**src/rtl/pipe_stage_chain.sv**
```systemverilog
// Elastic register chain with per-stage valid bits, collapsing bubbles and per-stage flush.
// Optional saturating stall/bubble counters are built when PIPE_PERF_CNT_EN is defined.
module pipe_stage_chain #(
  parameter int WIDTH = 32,
  parameter int DEPTH = 5,
  parameter int CW    = 3
) (
  input  logic             Clk,
  input  logic             Reset,
  input  logic             in_valid,
  input  logic [WIDTH-1:0] in_data,
  output logic             in_ready,
  output logic             out_valid,
  output logic [WIDTH-1:0] out_data,
  input  logic             out_ready,
  input  logic [DEPTH-1:0] flush_mask,
  output logic [CW-1:0]    occupancy
`ifdef PIPE_PERF_CNT_EN
  ,
  output logic [31:0]      stall_cnt,
  output logic [31:0]      bubble_cnt
`endif
);

  logic [DEPTH-1:0] v_q, v_d;
  logic [WIDTH-1:0] d_q [DEPTH];
  logic [WIDTH-1:0] d_d [DEPTH];
  logic [CW-1:0]    occ_q, occ_d;
  logic [DEPTH-1:0] r;
  logic             ready_acc;

  // A stage may advance when any stage at or beyond it has a hole, or the sink drains.
  always_comb begin
    ready_acc = out_ready;
    r = '0;
    for (int i = DEPTH - 1; i >= 0; i--) begin
      ready_acc = ready_acc || !v_q[i];
      r[i] = ready_acc;
    end
  end

  assign in_ready = r[0] && !flush_mask[0];

  always_comb begin
    v_d = v_q;
    for (int i = 0; i < DEPTH; i++) begin
      d_d[i] = d_q[i];
    end
    if (flush_mask[0]) begin
      v_d[0] = 1'b0;
    end else if (r[0]) begin
      v_d[0] = in_valid && in_ready;
      d_d[0] = in_data;
    end
    // Flushing stage i only kills what it would hold next; its outgoing transfer still happens.
    for (int i = 1; i < DEPTH; i++) begin
      if (flush_mask[i]) begin
        v_d[i] = 1'b0;
      end else if (r[i]) begin
        v_d[i] = v_q[i-1];
        d_d[i] = d_q[i-1];
      end
    end
    occ_d = '0;
    for (int i = 0; i < DEPTH; i++) begin
      occ_d = occ_d + CW'(v_d[i]);
    end
  end

  always_ff @(posedge Clk or posedge Reset) begin
    if (Reset) begin
      v_q   <= '0;
      occ_q <= '0;
      for (int i = 0; i < DEPTH; i++) begin
        d_q[i] <= '0;
      end
    end else begin
      v_q   <= v_d;
      occ_q <= occ_d;
      for (int i = 0; i < DEPTH; i++) begin
        d_q[i] <= d_d[i];
      end
    end
  end

  assign out_valid = v_q[DEPTH-1];
  assign out_data  = d_q[DEPTH-1];
  assign occupancy = occ_q;

`ifdef PIPE_PERF_CNT_EN
  logic [31:0] stall_q, stall_d;
  logic [31:0] bubble_q, bubble_d;

  // Both counters stick at all-ones instead of wrapping.
  always_comb begin
    stall_d  = stall_q;
    bubble_d = bubble_q;
    if (out_valid && !out_ready && (stall_q != 32'hFFFF_FFFF)) begin
      stall_d = stall_q + 32'd1;
    end
    if (!out_valid && out_ready && (bubble_q != 32'hFFFF_FFFF)) begin
      bubble_d = bubble_q + 32'd1;
    end
  end

  always_ff @(posedge Clk or posedge Reset) begin
    if (Reset) begin
      stall_q  <= '0;
      bubble_q <= '0;
    end else begin
      stall_q  <= stall_d;
      bubble_q <= bubble_d;
    end
  end

  assign stall_cnt  = stall_q;
  assign bubble_cnt = bubble_q;
`endif

endmodule

```
**config.mk**
```make
export PLATFORM = asap7
export DESIGN_NAME = pipe_stage_chain
export DESIGN_NICKNAME = d
export VERILOG_FILES = /design/src/rtl/pipe_stage_chain.sv
export SDC_FILE = /design/constraint.sdc
export NUM_CORES = 1
export LEC_CHECK = 0
export BUFFER_PORTS_ARGS = -buffer_cell BUFx2_ASAP7_75t_R
export CAP_MARGIN = 20
export CORE_MARGIN = 1
export CORE_UTILIZATION = 55
export CORNER = BC
export DETAILED_ROUTE_END_ITERATION = 8
export PLACE_DENSITY_LB_ADDON = 0.2
export RECOVER_POWER = 100
export SLEW_MARGIN = 20
export SYNTH_ARGS = -nofsm -noshare
export SYNTH_HDL_FRONTEND = slang
export SYNTH_SLANG_ARGS = --single-unit
export TNS_END_PERCENT = 100
```
**constraint.sdc**
```tcl
# times in ps, capacitances in fF
create_clock -name Clk -period 470 [get_ports Clk]
set_input_delay 70.5 -clock Clk [delete_from_list [all_inputs] [get_ports Clk]]
set_output_delay 70.5 -clock Clk [all_outputs]
set_load 10 [all_outputs]
```
==> impl_results.md, run 1 <==
* Nets at 869
* Core area at 193.3 µm²
* Pwr/cell area at 10500 nW/µm²
* Share of cells above drive strength 1 at 18.12%
* Run status: complete, but fails checks
* CTS Sinks at 168
* Yosys top cell by area: DFFASRHQNx1
* Gate power share at 18.0%
* Switching Share at 31.79%
* DP HPWL at 1.174 mm
* Synth-to-Final Area Change at 12.87%
* Number of synthesized register bits at 168
* DRT Pass-1 Iters at 4
* Final Max Slew Viols at 171
* Library cells used by synthesis at 20
* Grt peak-use layer: M2
* Num ports at 78
* Area of the mapped netlist at 109.3 µm²
* Synth top area share at 58.26%
* Sequential cell area fraction in the yosys report at 58.26%
* Clock Power Share at 34.6%
* Antenna cells at 0
* Crit path arrival time at 426 ps
* Post_cts resized at 0
* Final setup fails at 0
* Die Span Y at 16.10 µm
* Post-route ant nets at 0
* Worst Slack Setup Final at 126.5 ps
* H-tree Lvls at 4
* Die X at 16.10 µm
* FP Rows at 51
* Synth Warn # at 1
* VDD IR max at 0.004119 V
* Mean post-synth cell area at 0.1713 µm²
* Clock transition at the registers of the reported paths at 12 ps
* Internal power at 0.8832 mW
* Vias in the first global route at 5696
* Design area at 123.4 µm²
* GRT Overall Usage at 7.846%
* Min-delay worst type: input pin to register
* GR Util M2 at 20.13%
* Final non-filler cell total at 941
* CP Launch Type: input pin
* Minimum clock period at 343.5 ps
* Grt M4 use at 2.515%
* Final core utilization at 63.82%
* Routed wl M4 at 147 µm
* Drt first-iter violations at 140
* Syn Inst Count at 638
* Max Cap Viol at 2
* Die Area at 259.1 µm²
* Post-CTS setup buffers at 0
* I/O Buffers at 77
* Filler Cell Count at 968
* Sequential Power Share at 47.4%
* Critical path type: input pin to asynchronous set/reset pin
* RSZ-0062 raised after global routing: false
* WL M3 at 750 µm
* Fmax achieved at 2.911 GHz
* Total power at 1.295 mW
* Vias at 6193
* Initial Util at 56.54%
* Drt total wl at 1.586 mm
* Clock buffer depth at 2
* Clk Latency, worst-skew pair at 62 ps
* DR DRC count at 0
* Routability cong. at 0.5336
* GRT Residual Overflow at 0
* Hold Vio Cnt, Final at 0
* CTS Hold Bufs at 0
* Number of buffers created by CTS at 17
* Tcrit/Tclk final at 73.08%
* Root Driver: BUFx4
* Total negative setup slack at 0 ps
* Critical path required time at 553 ps
* Largest net degree at the start of global routing at 105
* CP max FO at 104
* M3 Resource Use GR at 14.21%
* Placed cells at 909
* Psw at 0.4117 mW
* Slew margin rel. at -21.64%
* Slew of the pin with the lowest slew margin at 389.2 ps
* CP endpoint kind: asynchronous set/reset pin
* Fin Hold WS at 17.25 ps
* Clock skew at 4.210 ps
* First-pass GRT wire length at 2.767 mm
* Ys async rst share at 100.0%
* Routed len/inst at 1.685 µm
* Top FF cell, synth: DFFASRHQNx1
* Via density at 6.581
* Setup WS pre-CTS at 159.0 ps
* Lkg Pwr at 56.27 nW
* Failing checks: capacitance limit, slew limit
* Synth top area cells: DFFASRHQNx1 (58%), AOI21x1 (14%), AND3x1 (7.7%), BUFx2 (4.8%), AOI22x1 (4.3%)
* Placed instance area at 118.8 µm²
* CTS tree: done
* WL M2 at 648 µm
[registers in the layout, indices dropped and copies added, names as in the netlist]
register / cells
d_q: 128
out_data: 32
v_q: 5
occupancy: 3
[synthesized netlist by cell type, drive strengths merged (2+ instances only)]
library cell	n
AOI21	133
AND3	96
FA	2
AOI22	32
NAND2	3
OA21	32
DFFASRHQN	168
INV	46
BUF	84
NOR2	35
[area by class of cell]
type                    instances  area (µm²)  share of cell area [%]
flip-flops and latches        168       63.69                   51.62
multi-input cells             339       36.25                   29.38
tie cells                     168       7.348                   5.956
repair buffers                 86       6.269                   5.082
clock buffers                  22       3.995                   3.238
well taps                     102       2.974                   2.411
inverters                      46       2.012                   1.631
clock inverters                10      0.8456                  0.6854
[worst paths after layout]
| check | startpoint | end | slack (ps) | cells after the start |
|---|---|---|---|---|
| setup / recovery | Reset | d_q[157]$_DFFE_PP0P_ | 127 | 3 |
| hold / removal | flush_mask[3] | v_q[3]$_DFF_PP0_ | 17 | 2 |
| max in group Clk | v_q[3]$_DFF_PP0_ | in_ready | 146 | 5 |
| hold reg to reg | d_q[132]$_DFFE_PP0P_ | d_q[132]$_DFFE_PP0P_ | 38 | 1 |
| min in group asynchronous | Reset | out_data[8]$_DFFE_PP0P_ | 102 | 2 |
| setup reg to reg | v_q[3]$_DFF_PP0_ | occupancy[1]$_DFF_PP0_ | 159 | 7 |
[critical path, stage by stage]
cell and delay, ps:
BUFx2 11, INVx1 146, BUFx2 152
[cell families after synthesis]
family,share of synthesized area (%)
XOR/XNOR,0.1467
AND/OR/NAND/NOR,11.16
flip-flops,58.26
AO/OA/AOI/OAI,21.56
other,0.04002
buffers and inverters,8.457
adder cells (fa/ha/maj),0.3735
[power by group through the flow]
stage | Clock, mW | Sequential (mW) | Combinational (mW)
after floorplan | 0 | 0.622 | 0.216
after global placement | 0 | 0.620 | 0.231
after detailed placement | 0 | 0.623 | 0.234
after CTS | 0.452 | 0.612 | 0.234
after global routing | 0.469 | 0.619 | 0.244
final | 0.448 | 0.614 | 0.232
[routing by layer]
metal	share of wire, %	up-vias
M1	-	2330
M2	41	3501
M3	47	319
M4	9.3	43
M5	2.5	0
M6	0	0
M7	0	-
[layout by cell type (no fill, tap or decap)]
| cell | Yosys | final |
|---|---|---|
| DFFASRHQNx1 | 168 | 168 |
| TIEHIx1 | 1 | 168 |
| AOI21x1 | 133 | 133 |
| AND3x1 | 96 | 96 |
| BUFx2 | 72 | 89 |
| INVx1 | 46 | 46 |
| NOR2x1 | 35 | 35 |
| AOI22x1 | 32 | 32 |
| OA21x2 | 32 | 32 |
| BUFx10 | 0 | 16 |
| INVx3 | 0 | 5 |
| NAND2x1 | 3 | 3 |
| INVx5 | 0 | 3 |
| FAx1 | 2 | 2 |
| INVx4 | 0 | 2 |
| OR5x1 | 1 | 1 |
| OAI21x1 | 1 | 1 |
| OR2x2 | 0 | 1 |
| OR3x1 | 1 | 1 |
| OR4x1 | 1 | 1 |
| XOR2x2 | 1 | 1 |
| BUFx4 | 0 | 1 |
| BUFx12 | 0 | 1 |
| BUFx8 | 0 | 1 |
Power figures use the tool's default switching activity.
==> run 2, diff against run 1 <==
- ABC_AREA: default -> 1
- clock period: 470 -> 320 ps (I/O delays scaled with it)
==> run 2 against run 1 <==
Net effect: the flow still finishes with violations (capacitance limit, slew limit); sequential share of layout area decreased by 2.3 points; die area increased by 0.81%; total power increased by 48%; largest power group unchanged; clock skew about the same; final area increased by 4.6%.
==> impl_results.md, run 2 <==
* Final setup fails at 0 (unchanged)
* Largest net degree at the start of global routing at 65 (was 105)
* Number of synthesized register bits at 168 (unchanged)
* Number of buffers created by CTS at 17 (unchanged)
* Placed cells at 1011 (was 909)
* Worst Slack Setup Final at 24.73 ps (was 126.5 ps)
* Run status: complete, but fails checks (unchanged)
* CP Launch Type: register (was input pin)
* Synth top area cells: DFFASRHQNx1 (58%), NAND2x1 (7.7%), OA21x2 (6.2%), NOR2x1 (5.2%), AO21x1 (5.2%) (was DFFASRHQNx1 (58%), AOI21x1 (14%), AND3x1 (7.7%), BUFx2 (4.8%), AOI22x1 (4.3%))
* H-tree Lvls at 4 (unchanged)
* Largest Register: d_q (unchanged)
* Hold Vio Cnt, Final at 0 (unchanged)
* Syn Inst Count at 723 (was 638)
* Most frequent cell after synthesis: DFFASRHQNx1 (unchanged)
* Critical path type: register to output port (was input pin to asynchronous set/reset pin)
* Placed instance area at 122.1 µm² (was 118.8 µm²)
* Share of cells above drive strength 1 at 23.25% (was 18.12%)
* Post-CTS setup buffers at 0 (unchanged)
* CTS Sinks at 168 (unchanged)
* Grt M4 use at 2.465% (was 2.515%)
* Drt first-iter violations at 218 (was 140)
* Max FFs per register at 128 (unchanged)
* Clock transition at the registers of the reported paths at 13 ps (was 12 ps)
* RR Startpoint: v_q[4]$_DFF_PP0_ (was v_q[3]$_DFF_PP0_)
* Slew margin rel. at -1.638% (was -21.64%)
* Initial Util at 55.75% (was 56.54%)
* First-pass GRT wire length at 2.696 mm (was 2.767 mm)
* Synth-to-Final Area Change at 17.01% (was 12.87%)
* GR Util M2 at 20.18% (was 20.13%)
* Vias at 6239 (was 6193)
* Drt total wl at 1.577 mm (was 1.586 mm)
* Mean post-synth cell area at 0.1526 µm² (was 0.1713 µm²)
* Ys async rst share at 100.0% (unchanged)
* Final Max Slew Viols at 55 (was 171)
* Critical path required time at 272 ps (was 553 ps)
* Final non-filler cell total at 1076 (was 941)
* Fin Hold WS at 4.126 ps (was 17.25 ps)
* Top FF cell, synth: DFFASRHQNx1 (unchanged)
* Num ports at 78 (unchanged)
* GRT Overall Usage at 7.666% (was 7.846%)
* Clock buffer depth at 2 (unchanged)
* Most frequent cells after synthesis: DFFASRHQNx1 (168), INVx1 (111), NAND2x1 (97) (was DFFASRHQNx1 (168), AOI21x1 (133), AND3x1 (96))
* Failing checks: capacitance limit, slew limit (unchanged)
* Lkg Pwr at 54.73 nW (was 56.27 nW)
* Final core utilization at 65.23% (was 63.82%)
* Nets at 1002 (was 869)
* Yosys top cell by area: DFFASRHQNx1 (unchanged)
* Post-route ant nets at 0 (unchanged)
* VDD IR max at 0.004534 V (was 0.004119 V)
* Sequential cell area fraction in the yosys report at 57.73% (was 58.26%)
* Commonest non-fill, non-tap cells in the layout: DFFASRHQNx1 (168), TIEHIx1 (168), BUFx2 (120) (was DFFASRHQNx1 (168), TIEHIx1 (168), AOI21x1 (133))
* Routability cong. at 0.5598 (was 0.5336)
* Clk Latency, worst-skew pair at 63 ps (was 62 ps)
* Total negative setup slack at 0 ps (unchanged)
* GRT Residual Overflow at 0 (unchanged)
* Max Cap Viol at 1 (was 2)
* Pwr/cell area at 14810 nW/µm² (was 10500 nW/µm²)
* Synth Warn # at 1 (unchanged)
* Die X at 16.16 µm (was 16.10 µm)
* Die Area at 261.2 µm² (was 259.1 µm²)
* CP startpoint: v_q[4]$_DFF_PP0_ (was Reset)
* Clock skew at 4.237 ps (was 4.210 ps)
* Fmax achieved at 3.387 GHz
* Antenna cells at 0 (unchanged)
* Routed len/inst at 1.466 µm (was 1.685 µm)
* Crit path arrival time at 247 ps (was 426 ps)
* Design area at 129.1 µm² (was 123.4 µm²)
* Total power at 1.912 mW (was 1.295 mW)
* Min-delay worst type: input pin to register (unchanged)
* Vias in the first global route at 5661 (was 5696)
* CP max FO at 10 (was 104)
* Library cells used by synthesis at 18 (was 20)
* DR DRC count at 0 (unchanged)
* Hold_sp: in_valid (was flush_mask[3])
* Via density at 5.798 (was 6.581)
* CTS tree: done (unchanged)
* Die Span Y at 16.16 µm (was 16.10 µm)
* I/O Buffers at 77 (unchanged)
* M3 Resource Use GR at 13.63% (was 14.21%)
* Area of the mapped netlist at 110.3 µm² (was 109.3 µm²)
* RSZ-0062 raised after global routing: false (unchanged)
* Setup WS pre-CTS at 61.96 ps (was 159.0 ps)
* CP endpoint kind: output port (was asynchronous set/reset pin)
* Slew of the pin with the lowest slew margin at 325.2 ps (was 389.2 ps)
* Root Driver: BUFx4 (unchanged)
* FP Rows at 52 (was 51)
* DP HPWL at 1.126 mm (was 1.174 mm)
* Minimum clock period at 295.3 ps
* Core area at 197.9 µm² (was 193.3 µm²)
* Synth top area share at 57.73% (was 58.26%)
* DRT Pass-1 Iters at 2 (was 4)
* Grt peak-use layer: M2 (unchanged)
* Tcrit/Tclk final at 92.27%
[run 2: changes by cell type in the layout (fill, tap and decap cells not counted), moves of 35 or more]
cell,delta
INVx1,+65
AO21x1,+65
OA21x2,+35
NAND2x1,+94
AOI21x1,-98
AND3x1,-96
[run 2: timing repair]
| item | in CTS | in global routing |
|---|---|---|
| resized for setup | 0 | 0 |
| endpoints found under the hold margin | 28 | 5 |
| hold buffers | 28 | 5 |
[run 2: final timing paths]
kind | endpoint | depth (start not counted) | slack (ps)
worst max-delay path | in_ready | 6 | 25
worst min-delay path | v_q[0]$_DFF_PP0_ | 2 | 4
worst max register to register | d_q[120]$_DFFE_PP0P_ | 6 | 39
worst min register to register | d_q[72]$_DFFE_PP0P_ | 1 | 37
max in group asynchronous | v_q[1]$_DFF_PP0_ | 3 | 73
min in group asynchronous | out_data[7]$_DFFE_PP0P_ | 2 | 68
[run 2: area by class of cell]
cell class | instances | area (µm²)
clock buffer | 23 | 4.330
tie | 168 | 7.348
fill | 1038 | 68.80
multi-input combinational | 371 | 36.11
timing repair buffer | 122 | 8.952
sequential | 168 | 63.69
tap | 104 | 3.033
inverter | 111 | 4.855
clock inverter | 9 | 0.7582
[run 2: critical path, stage by stage (launching register included)]
cell         delay [ps]
DFFASRHQNx1          45
NOR2x1               29
NAND3x2              29
NOR2x2               12
AOI21x1              12
BUFx3                24
BUFx2                30
[run 2: per-layer routing]
metal,vias up,routed length (µm)
M7,-,0
M6,0,0
M5,0,32
M4,38,145
M3,289,723
M2,3415,676
M1,2497,-
[run 2: kinds of logic after synthesis]
logic type / share of synthesized area, %
xor+xnor: 0.1454
other cells: 0.03965
flops: 57.73
simple gates: 13.68
compound gates: 18.54
buf+inv: 9.490
fa+ha+maj: 0.3701
[run 2: report_power, final]
group	switching [mW]	internal, mW
clock	0.297	0.388
combinational	0.251	0.149
sequential	0.0605	0.767
total	0.608	1.30
==> run 3, diff against run 2 <==
- CORE_UTILIZATION: 55 -> 54
- clock period: 320 -> 260 ps (I/O delays scaled with it)
==> run 3 against run 2 <==
Net effect: the flow now finishes without violations; final area increased by 2.8%; die area increased by 1.6%; sequential share of layout area decreased by 1.3 points; wire length increased by 0.63%; register-to-register slack got worse by 28 ps; first-iteration DRC count decreased by 32%; flip-flop and latch count unchanged; final cell count increased by 4.1%; critical path depth increased by 3; worst setup slack got worse by 14 ps; worst hold slack got worse by 2.5 ps; utilization increased by 1.0 points; critical path type is now register to register; critical endpoint is now occupancy[1]$_DFF_PP0_.
==> impl_results.md, run 3 (same netlist as run 2, synthesis figures left out) <==
* Worst Slack Setup Final at 10.72 ps (was 24.73 ps)
* Die Area at 265.4 µm² (was 261.2 µm²)
* Clock buffer depth at 2 (unchanged)
* WL M3 at 744 µm (was 723 µm)
* Post-route ant nets at 0 (unchanged)
* Critical path type: register to register (was register to output port)
* I/O Buffers at 77 (unchanged)
* GRT Overall Usage at 7.645% (was 7.666%)
* Minimum clock period at 249.3 ps
* Reg2Reg Setup Slack at 11 ps (was 39 ps)
* Clk Latency, worst-skew pair at 62 ps (was 63 ps)
* Min-delay worst type: input pin to register (unchanged)
* Max Cap Viol at 0 (was 1)
* Routed len/inst at 1.417 µm (was 1.466 µm)
* RSZ-0062 raised after global routing: false (unchanged)
* Lkg Pwr at 57.34 nW (was 54.73 nW)
* GRT Residual Overflow at 0 (unchanged)
* Die Span Y at 16.29 µm (was 16.16 µm)
* Num ports at 78 (unchanged)
* Clock transition at the registers of the reported paths at 12 ps (was 13 ps)
* Crit path arrival time at 296 ps (was 247 ps)
* Pwr/cell area at 17940 nW/µm² (was 14810 nW/µm²)
* H-tree Lvls at 4 (unchanged)
* Drt total wl at 1.587 mm (was 1.577 mm)
* Largest Register: d_q (unchanged)
* Nets at 1047 (was 1002)
* R2R Path End: occupancy[1]$_DFF_PP0_ (was d_q[120]$_DFFE_PP0P_)
* Hold_sp: in_data[14] (was in_valid)
* DR DRC count at 0 (unchanged)
* Run status: finished clean (was complete, but fails checks)
* Vias at 6348 (was 6239)
* Slew of the pin with the lowest slew margin at 287.9 ps (was 325.2 ps)
* Commonest non-fill, non-tap cells in the layout: DFFASRHQNx1 (168), TIEHIx1 (168), BUFx2 (160) (was DFFASRHQNx1 (168), TIEHIx1 (168), BUFx2 (120))
* CTS Sinks at 168 (unchanged)
* Core area at 200.2 µm² (was 197.9 µm²)
* Routed wl M4 at 113 µm (was 145 µm)
* CTS tree: done (unchanged)
* Critical path required time at 306 ps (was 272 ps)
* Drt first-iter violations at 148 (was 218)
* Hold depth at 4 (was 2)
* Number of buffers created by CTS at 17 (unchanged)
* CP endpoint kind: register (was output port)
* Synth-to-Final Area Change at 20.25% (was 17.01%)
* WL M2 at 685 µm (was 676 µm)
* FP Rows at 52 (unchanged)
* VDD IR max at 0.006550 V (was 0.004534 V)
* CP Launch Type: register (unchanged)
* Hold Vio Cnt, Final at 0 (unchanged)
* Share of cells above drive strength 1 at 26.57% (was 23.25%)
* Final Max Slew Viols at 0 (was 55)
* First-pass GRT wire length at 2.706 mm (was 2.696 mm)
* Root Driver: BUFx4 (unchanged)
* Tcrit/Tclk final at 95.88%
* Fmax achieved at 4.012 GHz
* Clock skew at 4.058 ps (was 4.237 ps)
* Total power at 2.379 mW (was 1.912 mW)
* Routability cong. at 0.5079 (was 0.5598)
* Vias in the first global route at 5823 (was 5661)
* DRT Pass-1 Iters at 3 (was 2)
* Antenna cells at 0 (unchanged)
* Hold endpoint: d_q[142]$_DFFE_PP0P_ (was v_q[0]$_DFF_PP0_)
* Initial Util at 55.11% (was 55.75%)
* Placed cells at 1018 (was 1011)
* Max FFs per register at 128 (unchanged)
* Via density at 5.668 (was 5.798)
* Setup WS pre-CTS at 11.32 ps (was 61.96 ps)
* Die X at 16.29 µm (was 16.16 µm)
* Final non-filler cell total at 1120 (was 1076)
* DP HPWL at 1.128 mm (was 1.126 mm)
* RR Startpoint: v_q[4]$_DFF_PP0_ (unchanged)
* Reg2reg path depth at 9 (was 6)
* Slew margin rel. at 10.05% (was -1.638%)
* CP max FO at 3 (was 10)
* Final setup fails at 0 (unchanged)
* Final core utilization at 66.27% (was 65.23%)
* Largest net degree at the start of global routing at 48 (was 65)
-- run 3: worst max-delay path: stages, from the launching register on --
cell,delay (ps)
DFFASRHQNx1,48
NOR2x2,17
NAND3x2,17
BUFx6f,17
NOR3x1,10
OA21x2,23
FAx1,39
INVx1,13
FAx1,21
XOR2x2,29
-- run 3: per-stage QoR --
stage / area, µm² / hold WS, ps / TNS, ps
finish: 132.6 / 1.675 / 0
CTS: 131.9 / 0.02157 / 0
detailed placement: 123.1 / 40.64 / 0
global route: 132.6 / 0.3603 / 0
floorplan: 117.8 / 35.61 / -4.802
global placement: 123.1 / 40.64 / 0
-- run 3: final cells by class --
type | count | area, µm²
Clock inverter | 5 | 0.3937
Tie cell | 168 | 7.348
Clock buffer | 26 | 4.768
Fill cell | 1143 | 67.51
Inverter | 111 | 4.855
Tap cell | 104 | 3.033
Sequential cell | 168 | 63.69
Multi-Input combinational cell | 371 | 36.11
Timing Repair Buffer | 167 | 12.45
-- run 3: worst max path at each step --
stage / startpoint / to / slack, ps
after floorplan: v_q[4]$_DFF_PP0_ / occupancy[1]$_DFF_PP0_ / -5
after global placement: out_ready / occupancy[1]$_DFF_PP0_ / 14
after detailed placement: out_ready / occupancy[1]$_DFF_PP0_ / 11
after CTS: v_q[4]$_DFF_PP0_ / in_ready / 4
after global routing: v_q[4]$_DFF_PP0_ / occupancy[1]$_DFF_PP0_ / 3
final: v_q[4]$_DFF_PP0_ / occupancy[1]$_DFF_PP0_ / 11
-- run 3: timing repair --
item	CTS	global route
pin swaps	1	2
hold buffers	47	17
setup buffers	2	5
hold endpoints to repair	37	17
endpoints found under the setup margin	1	2
resized for setup	1	0
-- run 3: routing by layer --
layer / track usage (%) / up-vias / share of wire [%]
M1: - / 2586 / -
M2: 19.39 / 3497 / 43
M3: 13.95 / 227 / 47
M4: 2.574 / 38 / 7.1
M5: 2.116 / 0 / 2.7
M6: 0 / 0 / 0
M7: 0 / - / 0
-- run 3: where the power goes --
part | total [mW] | switching (mW) | internal, mW
registers | 1.02 | 0.0746 | 0.944
clock network | 0.859 | 0.347 | 0.512
logic | 0.501 | 0.311 | 0.190
